[config.mk]
export PLATFORM = asap7
export DESIGN_NAME = gated_mult_n
export DESIGN_NICKNAME = d
export VERILOG_FILES = /design/src/rtl/gated_mult_n_pkg.sv /design/src/rtl/gated_mult_n_adder_row.sv /design/src/rtl/gated_mult_n.sv
export SDC_FILE = /design/constraint.sdc
export NUM_CORES = 1
export LEC_CHECK = 0
export BUFFER_PORTS_ARGS = -buffer_cell BUFx2_ASAP7_75t_R
export CAP_MARGIN = 40
export CORE_MARGIN = 2
export CORE_UTILIZATION = 61
export CORNER = WC
export CTS_BUF_LIST = BUFx2_ASAP7_75t_R BUFx4_ASAP7_75t_R BUFx8_ASAP7_75t_R
export DETAILED_ROUTE_END_ITERATION = 16
export GPL_TIMING_DRIVEN = 0
export HOLD_SLACK_MARGIN = 10.0
export PLACE_DENSITY = 0.86
export SLEW_MARGIN = 20
export SYNTH_ARGS = -nofsm -noshare
export SYNTH_HDL_FRONTEND = slang
export SYNTH_SLANG_ARGS = --single-unit
[constraint.sdc]
# times in ps, capacitances in fF
create_clock -name clk -period 930 [get_ports clk]
set_input_delay 186 -clock clk [delete_from_list [all_inputs] [get_ports clk]]
set_output_delay 186 -clock clk [all_outputs]
set_load 2 [all_outputs]
[src/rtl/gated_mult_n_pkg.sv]
// mult_pkg: shared FSM state encoding and counter-width helper for gated_mult_n.
// No ports; imported by gated_mult_n.
package mult_pkg;

    localparam logic [1:0] ST_IDLE = 2'd0;
    localparam logic [1:0] ST_RUN  = 2'd1;
    localparam logic [1:0] ST_ACC  = 2'd2;
    localparam logic [1:0] ST_DONE = 2'd3;

    function automatic int clog2(input int n);
        int r;
        r = 0;
        while ((1 << r) < n) r++;
        return (r < 1) ? 1 : r;
    endfunction

endpackage

[src/rtl/gated_mult_n_adder_row.sv]
// gated_adder_row_n: combinational WIDTH-bit ripple row of gated full-adder cells.
// Ports: a (multiplicand), mgate (gate applied to every a bit), b (addend),
//        cin (carry in) -> sum (WIDTH bits), cout (carry out of the top cell).
module gated_adder_row_n #(
    parameter int WIDTH = 8
) (
    input  logic [WIDTH-1:0] a,
    input  logic             mgate,
    input  logic [WIDTH-1:0] b,
    input  logic             cin,
    output logic [WIDTH-1:0] sum,
    output logic             cout
);

    logic [WIDTH:0] c;

    assign c[0] = cin;
    assign cout = c[WIDTH];

    for (genvar i = 0; i < WIDTH; i++) begin : g_cell
        logic x;
        assign x        = a[i] & mgate;
        assign sum[i]   = x ^ b[i] ^ c[i];
        assign c[i+1]   = (x & b[i]) | (c[i] & (x ^ b[i]));
    end

endmodule

[src/rtl/gated_mult_n.sv]
// gated_mult_n: sequential shift-and-add multiplier (one multiplier bit per clock)
// with optional accumulate into the held product.
// Ports: clk, rst_n (sync, active low), start, accumulate, a, b (WIDTH-bit unsigned)
//        -> busy (RUN/ACC), done (one-cycle pulse), product (2*WIDTH), ovf (accumulate carry).
module gated_mult_n
    import mult_pkg::*;
#(
    parameter int WIDTH = 8
) (
    input  logic               clk,
    input  logic               rst_n,
    input  logic               start,
    input  logic               accumulate,
    input  logic [WIDTH-1:0]   a,
    input  logic [WIDTH-1:0]   b,
    output logic               busy,
    output logic               done,
    output logic [2*WIDTH-1:0] product,
    output logic               ovf
);

    localparam int CW = clog2(WIDTH);

    logic [1:0]       state, nxt;
    logic [WIDTH-1:0] a_reg, b_reg, b_nxt, sum;
    logic [WIDTH:0]   hi, hi_nxt;
    logic [CW-1:0]    cnt;
    logic             acc_reg, cout, accept, last;

    assign accept = start && (state == ST_IDLE || state == ST_DONE);
    assign last   = (cnt == CW'(WIDTH - 1));

    // hi[WIDTH] is always zero after a shift, so using it as the carry-in
    // leaves the sum unchanged.
    gated_adder_row_n #(.WIDTH(WIDTH)) u_row (
        .a     (a_reg),
        .mgate (b_reg[0]),
        .b     (hi[WIDTH-1:0]),
        .cin   (hi[WIDTH]),
        .sum   (sum),
        .cout  (cout)
    );

    // {carry, sum, b_reg} shifted right by one: the carry lands at the top of hi.
    assign hi_nxt = {1'b0, cout, sum[WIDTH-1:1]};
    assign b_nxt  = {sum[0], b_reg[WIDTH-1:1]};

    always_ff @(posedge clk) begin
        if (!rst_n)
            state <= ST_IDLE;
        else
            state <= nxt;
    end

    always_comb begin
        nxt = state;
        case (state)
            ST_IDLE: nxt = start ? ST_RUN : ST_IDLE;
            ST_RUN:  nxt = last ? (acc_reg ? ST_ACC : ST_DONE) : ST_RUN;
            ST_ACC:  nxt = ST_DONE;
            default: nxt = start ? ST_RUN : ST_IDLE;
        endcase
    end

    always_comb begin
        busy = (state == ST_RUN) || (state == ST_ACC);
        done = (state == ST_DONE);
    end

    always_ff @(posedge clk) begin
        if (!rst_n) begin
            a_reg   <= '0;
            b_reg   <= '0;
            hi      <= '0;
            cnt     <= '0;
            acc_reg <= 1'b0;
            product <= '0;
            ovf     <= 1'b0;
        end else if (accept) begin
            a_reg   <= a;
            b_reg   <= b;
            acc_reg <= accumulate;
            hi      <= '0;
            cnt     <= '0;
        end else if (state == ST_RUN) begin
            hi    <= hi_nxt;
            b_reg <= b_nxt;
            cnt   <= cnt + 1'b1;
            if (last && !acc_reg) begin
                product <= {hi_nxt[WIDTH-1:0], b_nxt};
                ovf     <= 1'b0;
            end
        end else if (state == ST_ACC) begin
            {ovf, product} <= {1'b0, product} + {1'b0, hi[WIDTH-1:0], b_reg};
        end
    end

endmodule

After elaboration in Yosys (flattened, before gate mapping)
Index checks and enable logic that the tools add are counted.

Input port bits: 20. RAM bits: 0. Logic and storage cells: 84. Memories kept: 0. Memory bits (read-only): 0. Bits in latches: 0. Flip-flop bits (word level): 47. Output and inout port bits: 19.

Reductions and logical operators: 10. Equality and inequality tests: 5. Div/mod/pow operators: 0. Multipliers: 0. Shifts and indexed selects: 0. Bitwise gates (word level): 47. Order comparisons: 0. Add/subtract/negate cells: 2. Multiplexer cells: 12.

Operators by type and width (count): two-way mux 16 bit (3); bitwise AND 1 bit (23); adder 16 x 16 -> 17 bit (1); two-way mux 8 bit (2); XOR 1 bit (15); OR 1 bit (7); two-way mux 1 bit (5); equality test 2 bit (second input constant) (2); case mux 2 bit (2 select lines) (1); nonzero test 2 bit (2); adder 3 x 1 -> 3 bit (second input constant) (1); equality test 3 bit (second input constant) (1); AND reduction 3 bit (1); equality test 2 x 1 -> 1 bit (second input constant) (1); logical AND 1 bit (2); zero test 2 bit (1); logical OR 1 bit (2); two-way mux 2 bit (1); != test 2 x 1 -> 1 bit (second input constant) (1); NOT 1 bit (2); OR reduction 2 bit (1); zero test 1 bit (1).

Logic depth before layout (Yosys ltp)
Gate-level depths: netlist of run 1.

Depth after elaboration: 18. Depth in mapped cells: 18. Mapped depth without buffers: 17.

Cells and area by module
A second synthesis of run 1 with hierarchy kept.

Cells, all modules: 423. Area, all modules: 50.097 µm².

By module, submodules not included: gated_mult_n (cells an instance 393, area an instance 47.152 µm², instances 1, sequential area each 13.705 µm²); gated_adder_row_n (cells an instance 30, area an instance 2.945 µm², instances 1, sequential area each 0.000 µm²).

Worst setup path before layout of run 1
No wires, ideal clock.

Kind: reg2reg. From: register b_reg[0]. To: register hi[6]. Period minus slack after synthesis: 743.1 ps. Buffers on the path: 2. Setup time: 8.5 ps. Required time: 921.5 ps. Stages on the path, launching flop included: 18. Arrival: 734.6 ps. Path slack: 186.9 ps. Cells stage by stage: DFFHQNx1 -> BUFx2 -> NOR2x1 -> FAx1 -> INVx1 -> FAx1 -> INVx1 -> FAx1 -> INVx1 -> FAx1 -> INVx1 -> FAx1 -> INVx1 -> FAx1 -> FAx1 -> OR3x1 -> OA211x2 -> BUFx2.

Cells in the longest elaborated chain, start to end: 15. Elaborated cells on any way between the ends: 35. Those cells by class: bitwise (35).

RTL lines: start: declaration (RTL line gated_mult_n.sv:25) `logic [WIDTH-1:0] a_reg, b_reg, b_nxt, sum;`; start signal: assignment (RTL line gated_mult_n.sv:87) `b_reg <= b_nxt;`; bitwise AND 1 bit (RTL line gated_mult_n_adder_row.sv:22) `assign x = a[i] & mgate;`; bitwise AND 1 bit / XOR 1 bit (equally long branches) (RTL line gated_mult_n_adder_row.sv:24) `assign c[i+1] = (x & b[i]) | (c[i] & (x ^ b[i]));`; bitwise AND 1 bit (RTL line gated_mult_n_adder_row.sv:24); OR 1 bit (RTL line gated_mult_n_adder_row.sv:24); bitwise AND 1 bit (RTL line gated_mult_n_adder_row.sv:24); OR 1 bit (RTL line gated_mult_n_adder_row.sv:24); bitwise AND 1 bit (RTL line gated_mult_n_adder_row.sv:24); OR 1 bit (RTL line gated_mult_n_adder_row.sv:24); bitwise AND 1 bit (RTL line gated_mult_n_adder_row.sv:24); OR 1 bit (RTL line gated_mult_n_adder_row.sv:24); bitwise AND 1 bit (RTL line gated_mult_n_adder_row.sv:24); OR 1 bit (RTL line gated_mult_n_adder_row.sv:24); bitwise AND 1 bit (RTL line gated_mult_n_adder_row.sv:24); OR 1 bit (RTL line gated_mult_n_adder_row.sv:24); XOR 1 bit * (RTL line gated_mult_n_adder_row.sv:23) `assign sum[i] = x ^ b[i] ^ c[i];`; via sum[7] (RTL line gated_mult_n.sv:25); end signal: assignment (RTL line gated_mult_n.sv:86) `hi <= hi_nxt;`; end: declaration (RTL line gated_mult_n.sv:26) `logic [WIDTH:0] hi, hi_nxt;`.

Mark *: on every way through the listed nets, which the timed path passes. The rest lies on a longest branch. A chain may end at the register's enable or synchronous reset.

Final worst setup path of run 1
Ends and elaborated chain as after synthesis.

==> results of run 1 <==
==> area by class of cell <==
class,count,area [sq um]
plain buffers,42,3.13
clock buffers,6,0.437
fillers,394,20.8
inverters,45,1.97
multi-input cells,242,27.2
flip-flops and latches,47,13.7
well taps,62,1.81
repair buffers,38,2.77
==> logic make-up (layout without fill, tap and decap cells) <==
kind of cell	count (synthesis)	after routing
and+or+nand+nor	107	107
AOI/OAI and AO/OA	88	88
buffers and inverters	87	131
DFF	47	47
xor gates and xnor gates	24	24
adders and majority gates	23	23
==> how the worst max path moves through the flow <==
stage	startpoint	cells past startpoint	slack (ps)	endpoint
finish	b_reg[0]	17	122	hi[6]
global route	b_reg[0]	17	85	hi[6]
global placement	b_reg[0]	17	138	hi[6]
CTS	b_reg[0]	17	122	hi[6]
floorplan	b_reg[0]	17	187	hi[6]
detailed placement	b_reg[0]	17	132	hi[6]
==> worst reg2reg max path: stages (launching register included) <==
cell      delay [ps]
DFFHQNx1         102
BUFx2             72
NOR2x1            47
FAx1              42
INVx1             30
FAx1              35
INVx1             27
FAx1              35
INVx1             27
FAx1              34
INVx1             27
FAx1              33
INVx1             28
FAx1              52
FAx1              77
OR3x1             54
OA211x2           58
BUFx2             31
==> report_power, final <==
group	switching (mW)	internal [mW]	leakage, nW	total, mW
registers	0.00207	0.0491	124	0.0513
logic	0.00845	0.00905	565	0.0181
clock network	0.0142	0.00515	5.66	0.0193
==> layer usage <==
metal | part of all wire | global-route usage
M2 | 0.35 | 0.159
M3 | 0.48 | 0.144
M4 | 0.12 | 0.0183
M5 | 0.049 | 0.0243
M6 | 0 | 0
M7 | 0 | 0
==> per-stage QoR <==
stage	power [mW]	hold WS (ps)	utilization	area [sq um]	setup slack (ps)
2_1_floorplan	0.0679	100	-	46.0	187
3_3_place_gp	0.0709	103	0.704	50.6	138
3_5_place_dp	0.0711	105	0.704	50.6	132
4_1_cts	0.0885	104	0.710	51.0	122
5_1_grt	0.0914	111	0.710	51.0	85.2
6_report	0.0887	105	0.710	51.0	122
==> cells in the final DEF (no fill, tap or decap), drive strengths merged, types with 2 or more instances in the layout <==
master,n
NAND2,25
OR3,14
OA22,2
AND2,22
AO21,12
XNOR2,15
OAI22,2
OAI21,4
AND4,2
DFFHQN,47
OR4,5
AO32,3
INV,45
OA21,30
OR2,10
AND3,17
NOR2,11
FA,9
BUF,86
OA211,26
AO221,5
MAJ,14
XOR2,9
==> impl.org, run 1 <==
** Timing
- Upper clock frequency limit :: 1.24 GHz
- In this run the tightest slew margin relative to its limit is 0.657.
- Max-slew violation count :: 0
- The smallest clock period supported by the final layout is computed as 808 ps.
- Setup violations remaining at the end of the flow were counted as 0.
- Pin slew with the least headroom to its limit :: 110 ps
- Dividing the final minimum period by the clock period gives 0.869.
- Clock skew :: 8.20 ps
- RSZ-0062 raised after global routing :: false
- Final Hold Fails :: 0
- Setup total negative slack :: 0 ps

** Drt
- In the routed layout, each cell is associated on average with a via count of 7.13.
- Total number of vias :: 3437
- Wires add up to 956 um.
- M2 Wirelength :: 333 um
- Detailed-router iteration count before antenna repair :: 4
- DRC marker count from the first detailed-route iteration :: 122
- In the routed design, unresolved DRC markers number 0.
- Detail-routed net length per standard cell :: 1.98 um
- Detailed routing placed a total of 115 um of wire on M4.
- In this run the remaining antenna-violating nets after routing total 0.
- Total M3 wirelength after detailed routing :: 460 um

** Synthesis
- After synthesis, the most frequently instantiated cells are DFFHQNx1, INVx1, BUFx2.
- Xor and xnor fraction of the mapped netlist area :: 0.0853
- The synthesized netlist occupies a cell area of 46.0 sq um.
- For this run, the number of Yosys warnings is 1.
- Cell taking the most area after synthesis :: DFFHQNx1
- In the synthesized netlist, the number of instances is 376.
- Among all flip-flop cells after synthesis, the most frequent one is DFFHQNx1.
- Counting distinct cell types in the post-synthesis netlist gives 32.
- Counting every net in the synthesized netlist gives 405.
- Of the total synthesized cell area, the portion taken by full adders, half adders and majority gates is 0.0799.
- Post-synthesis compound-gate area fraction :: 0.217
- Of all flip-flops after synthesis, the portion carrying an async set or reset was 0.
- The synthesized design contains 47 register bits.
- Part of the Yosys area used for sequential elements :: 0.298
- After synthesis, the largest family of logic cells by area is compound AO/OA/AOI/OAI gates.
- Library cell with the highest instance count after synthesis :: DFFHQNx1
- Synth area leaders :: DFFHQNx1, OA21x2, OA211x2
- Of the post-synthesis cell area, the dominant cell type holds 0.298.
- After synthesis, the mean cell area works out to 0.122 sq um.
- Simple-Gate Fraction of Synth Area :: 0.209

** Worst setup path
- Crit path arrival time :: 894 ps
- On the critical path, the stage with the largest delay is an instance of DFFHQNx1.
- By startpoint and endpoint, the worst setup path is classified as reg -> reg.
- Cells along the critical path :: BUFx2 -> NOR2x1 -> FAx1 -> INVx1 -> FAx1 -> INVx1 -> FAx1 -> INVx1 -> FAx1 -> INVx1 -> FAx1 -> INVx1 -> FAx1 -> FAx1 -> OR3x1 -> OA211x2 -> BUFx2
- Setup slack on the worst reg-to-reg path comes out at 122 ps.
- Type of element capturing the critical path :: flop
- Delay-heaviest family, CP :: adder cells
- For the worst flop-to-flop path, the logic depth is 17.
- The critical path contains buffers and inverters numbering 7 combined.
- Crit path max fanout :: 10
- Cell seen most often among critical-path stages :: FAx1
- Slowest stage delay, CP :: 102 ps
- Crit Reg-Reg Endpoint :: hi[6]
- Data required time at the worst endpoint :: 1016 ps
- The worst setup path is launched from a flop.
- Worst r2r src :: b_reg[0]

** Clock tree
- In this run, post-CTS hold repair placed 0 buffers.
- TritonCTS clock tree :: built
- The number of setup buffers added after CTS is 0.
- Depth of the CTS H-tree :: 2
- Buffer type at the clock tree root :: BUFx2
- The longest clock path from root to sink contains 2 buffers.
- TritonCTS Sinks :: 47
- After clock tree synthesis, the clock-pin slew on the worst setup and hold paths is 63 ps.
- Number of buffers created by CTS :: 5
- Clock latency on the worst-skew pair, taken at its later pin, is 84 ps.
- Number of resized instances in the post-cts repair step :: 0

** Floorplan
- # IOs :: 39
- In this run the horizontal extent of the chip is 12.7 um.
- Initial cell density of the core :: 0.640
- In this run the core area contains 31 standard-cell rows.
- After floorplanning, the core was sized to cover 71.9 sq um.
- Die boundary height :: 12.7 um
- The floorplan step defined a die boundary enclosing 161 sq um.

** Hold path
- Worst hold path startpoint :: cnt[1]
- Hold crit path type :: reg -> reg
- The worst hold path passes through 2 cells.
- End of the worst hold path :: cnt[1]

** Global routing
- Total GRT Usage :: 0.0714
- Entering global routing, the biggest net connects 13 pins.
- The number of global-route vias before repair is 3107.
- For this run the aggregate overflow at the end of global routing stands at 0.
- Global-route wire length before repair :: 1520 um

** Cells and area
- Biggest register :: product
- Antenna Cells :: 0
- The net count of the finished layout is 450.
- Post-synthesis to final-layout area growth :: 10.9%
- Of the cells placed in the final design, the portion with a size suffix greater than 1 is 0.502.
- Number of cells in the finished layout apart from fillers :: 482
- The register with the most flip-flops in the layout has 16 of them.

** Placement
- Placed Cells incl. Taps :: 476
- Port bufs :: 38
- HPWL after DPL :: 735 um
- Final weighted congestion in routability-driven placement :: 0.580

** Outcome
- Status :: finished clean

** Pwr
- IR Drop Worst-Case VDD :: 0.573 mV
- Power spread over the standard cell area amounts to 1740 nW/um^2.
- Summed over all cells, the static leakage comes to 695 nW.

** Run
- Number of violations of the max-capacitance limit :: 0
Note: power is estimated with default switching activity, not from simulation.
==> inputs of run 2 (changes only) <==
clock period = 820 ps   (was 930 ps; I/O delays follow)
==> impl.org, run 2 (same netlist as run 1, synthesis figures left out) <==
** Worst setup path
- Crit path arrival time :: 858 ps (was 894 ps)
- Crit start category :: flop (unchanged)
- The maximum cell stage delay along the critical path was 101 ps (was 102 ps).
- Crit-path slowest cell :: DFFHQNx1 (unchanged)
- The cell repeated most along the worst path is FAx1 (unchanged).
- Crit path max fanout :: 10 (unchanged)
- Path type of the worst setup path :: reg -> reg (unchanged)
- Type of element capturing the critical path :: flop (unchanged)
- Data required time at the worst endpoint :: 907 ps (was 1016 ps)
- Cells along the critical path: BUFx3 -> NOR2x1 -> FAx1 -> INVx1 -> FAx1 -> INVx1 -> FAx1 -> INVx1 -> FAx1 -> INVx1 -> FAx1 -> INVx1 -> FAx1 -> FAx1 -> OR3x1 -> OA211x2 -> BUFx2 (was BUFx2 -> NOR2x1 -> FAx1 -> INVx1 -> FAx1 -> INVx1 -> FAx1 -> INVx1 -> FAx1 -> INVx1 -> FAx1 -> INVx1 -> FAx1 -> FAx1 -> OR3x1 -> OA211x2 -> BUFx2).

** Cells and area
- Flip-flop count of the largest register, all copies and words added :: 16 (unchanged)
- Most common cell after layout, fill and taps aside :: BUFx2 (unchanged)
- Antenna Cells :: 0 (unchanged)
- The cell area after layout came to 51.0 sq um (about the same).
- The number of nets in the layout was 450 (unchanged).
- Most used cells in the layout excluding fill and tap cells: BUFx2, DFFHQNx1, INVx1 (unchanged).
- The register with the highest flop count is product (unchanged).
- Post-synthesis to final-layout area growth :: 10.9% (about the same)
- The fraction of layout instances using a drive strength above 1 was 0.502 (unchanged).

** Drt
- Residual antenna-violating net count after detailed routing :: 0 (unchanged)
- DRC marker count from the first detailed-route iteration :: 107 (was 122)
- The first-pass iteration count of the detailed router came to 4 (unchanged).
- Total M3 wirelength after detailed routing :: 459 um (was 460 um)
- The detailed-route via count was 3404 (was 3437).
- The residual DRC count came to 0 (unchanged).
- The total wirelength of the detailed-routed design came to 954 um (was 956 um).
- The routed length on M4 was 112 um (was 115 um).
- Number of vias per cell :: 7.06 (was 7.13)
- M2 Wirelength :: 335 um (was 333 um)
- Detail-routed net length per standard cell :: 1.98 um (about the same)

** Clock tree
- Hold bufs inserted after CTS :: 0 (unchanged)
- The clock tree from TritonCTS is built (unchanged).
- The number of buffers inserted by post-CTS setup repair was 0 (unchanged).
- The buffer cell driving the clock tree root is BUFx2 (unchanged).
- Depth of the CTS H-tree :: 2 (unchanged)
- Register clock-pin slew on the reported worst setup and hold paths :: 61 ps (was 63 ps)
- The total CTS buffers is 5 (unchanged).
- Number of resized instances in the post-cts repair step :: 0 (unchanged)
- The latest clock arrival within the worst-skew pair was 84 ps (about the same).
- Worst-case clock buffer depth :: 2 (unchanged)
- TritonCTS Sinks :: 47 (unchanged)

** Pwr
- The highest ir drop seen on vdd came to 0.651 mV (was 0.573 mV).
- The cell leakage power was 695 nW (about the same).
- Ratio of total power to cell area :: 1970 nW/um^2 (was 1740 nW/um^2)

** Global routing
- Global-route wire length before repair :: 1520 um (unchanged)
- The pin count of the biggest net entering global routing is 13 (unchanged).
- Total global routing overflow :: 0 (unchanged)
- The total track usage is 0.0714 (unchanged).
- Via count of the first global-routing pass :: 3107 (unchanged)

** Placement
- Port bufs :: 38 (unchanged)
- Area after DPL :: 50.6 sq um (unchanged)
- HPWL after DPL :: 735 um (unchanged)
- DP Worst Slack :: 21.8 ps (was 132 ps)
- Final weighted congestion in routability-driven placement :: 0.580 (unchanged)

** Timing
- Upper clock frequency limit :: 1.30 GHz (was 1.24 GHz)
- Setup violations, final :: 0 (unchanged)
- The count of pins over their slew limit is 0 (unchanged).
- Pin slew with the least headroom to its limit :: 112 ps (was 110 ps)
- The summed negative setup slack over all endpoints came to 0 ps (unchanged).
- Min cycle time layout :: 772 ps (was 808 ps)
- Final period util :: 0.941 (was 0.869)
- RSZ-0062 raised after global routing: false (unchanged).
- The worst setup slack after layout came to 48.4 ps (was 122 ps).
- The final count of hold timing violations was 0 (unchanged).
- The headroom to the max-slew limit was 0.649 (was 0.657).
- Clock skew :: 7.37 ps (was 8.20 ps)

** Floorplan
- # IOs :: 39 (unchanged)
- Die Area :: 161 sq um (unchanged)
- Initial cell density of the core :: 0.640 (unchanged)
- Row count :: 31 (unchanged)
- The standard cell core area was 71.9 sq um (unchanged).
- The vertical die dimension came to 12.7 um (unchanged).
- Width of the die :: 12.7 um (unchanged)

** Run
- The number of maximum-capacitance constraint violations came to 0 (unchanged).

** Outcome
- Status :: finished clean (unchanged)

** Hold path
- The class of the tightest hold or removal check is reg -> reg (unchanged).
## run 2: cell types whose count changed in the layout (fill, tap and decap cells not counted)
| cell | change |
|---|---|
| BUFx2 | -1 |
| BUFx3 | +1 |
## run 2: cell type report
type                            count  area, sq um
Multi-Input combinational cell    242         27.2
Fill cell                         396         20.8
Sequential cell                    47         13.7
Buffer                             42         3.15
Timing Repair Buffer               38         2.77
Inverter                           45         1.97
Tap cell                           62         1.81
Clock buffer                        6        0.437
## run 2: report_power, final
part	internal (mW)	switching, mW
combinational	0.0103	0.00956
sequential	0.0557	0.00234
clock	0.00584	0.0159
total	0.0719	0.0278
## run 2: worst paths after layout
path	startpoint	endpoint	slack, ps	cells past startpoint
setup reg to reg	b_reg[0]	hi[6]	48	17
hold reg to reg	cnt[1]	cnt[1]	106	2
hold / removal	cnt[1]	cnt[1]	106	2
setup / recovery	b_reg[0]	hi[6]	48	17
## run 2: routing by layer
| layer | global-route usage | up-vias | part of all wire |
|---|---|---|---|
| M1 | - | 1298 | - |
| M3 | 0.144 | 262 | 0.48 |
| M6 | 0 | 0 | 0 |
| M4 | 0.0183 | 40 | 0.12 |
| M2 | 0.159 | 1804 | 0.35 |
| M5 | 0.0243 | 0 | 0.049 |
| M7 | 0 | - | 0 |
## run 2: stage by stage
stage | hold WS [ps] | cells | total power, mW | util
2_1_floorplan | 100 | 376 | 0.0770 | -
3_3_place_gp | 103 | 476 | 0.0803 | 0.704
3_5_place_dp | 105 | 476 | 0.0806 | 0.704
4_1_cts | 104 | 482 | 0.100 | 0.710
5_1_grt | 111 | 482 | 0.104 | 0.710
6_report | 106 | 482 | 0.100 | 0.710
## run 2: worst max-delay path, delay by kind of cell, from the launching register on
family / cells / cell delay, ps
adder cells (fa/ha/maj): 7 / 294
buffers and inverters: 7 / 227
flip-flops: 1 / 101
AND/OR/NAND/NOR: 2 / 92
AO/OA/AOI/OAI: 1 / 58
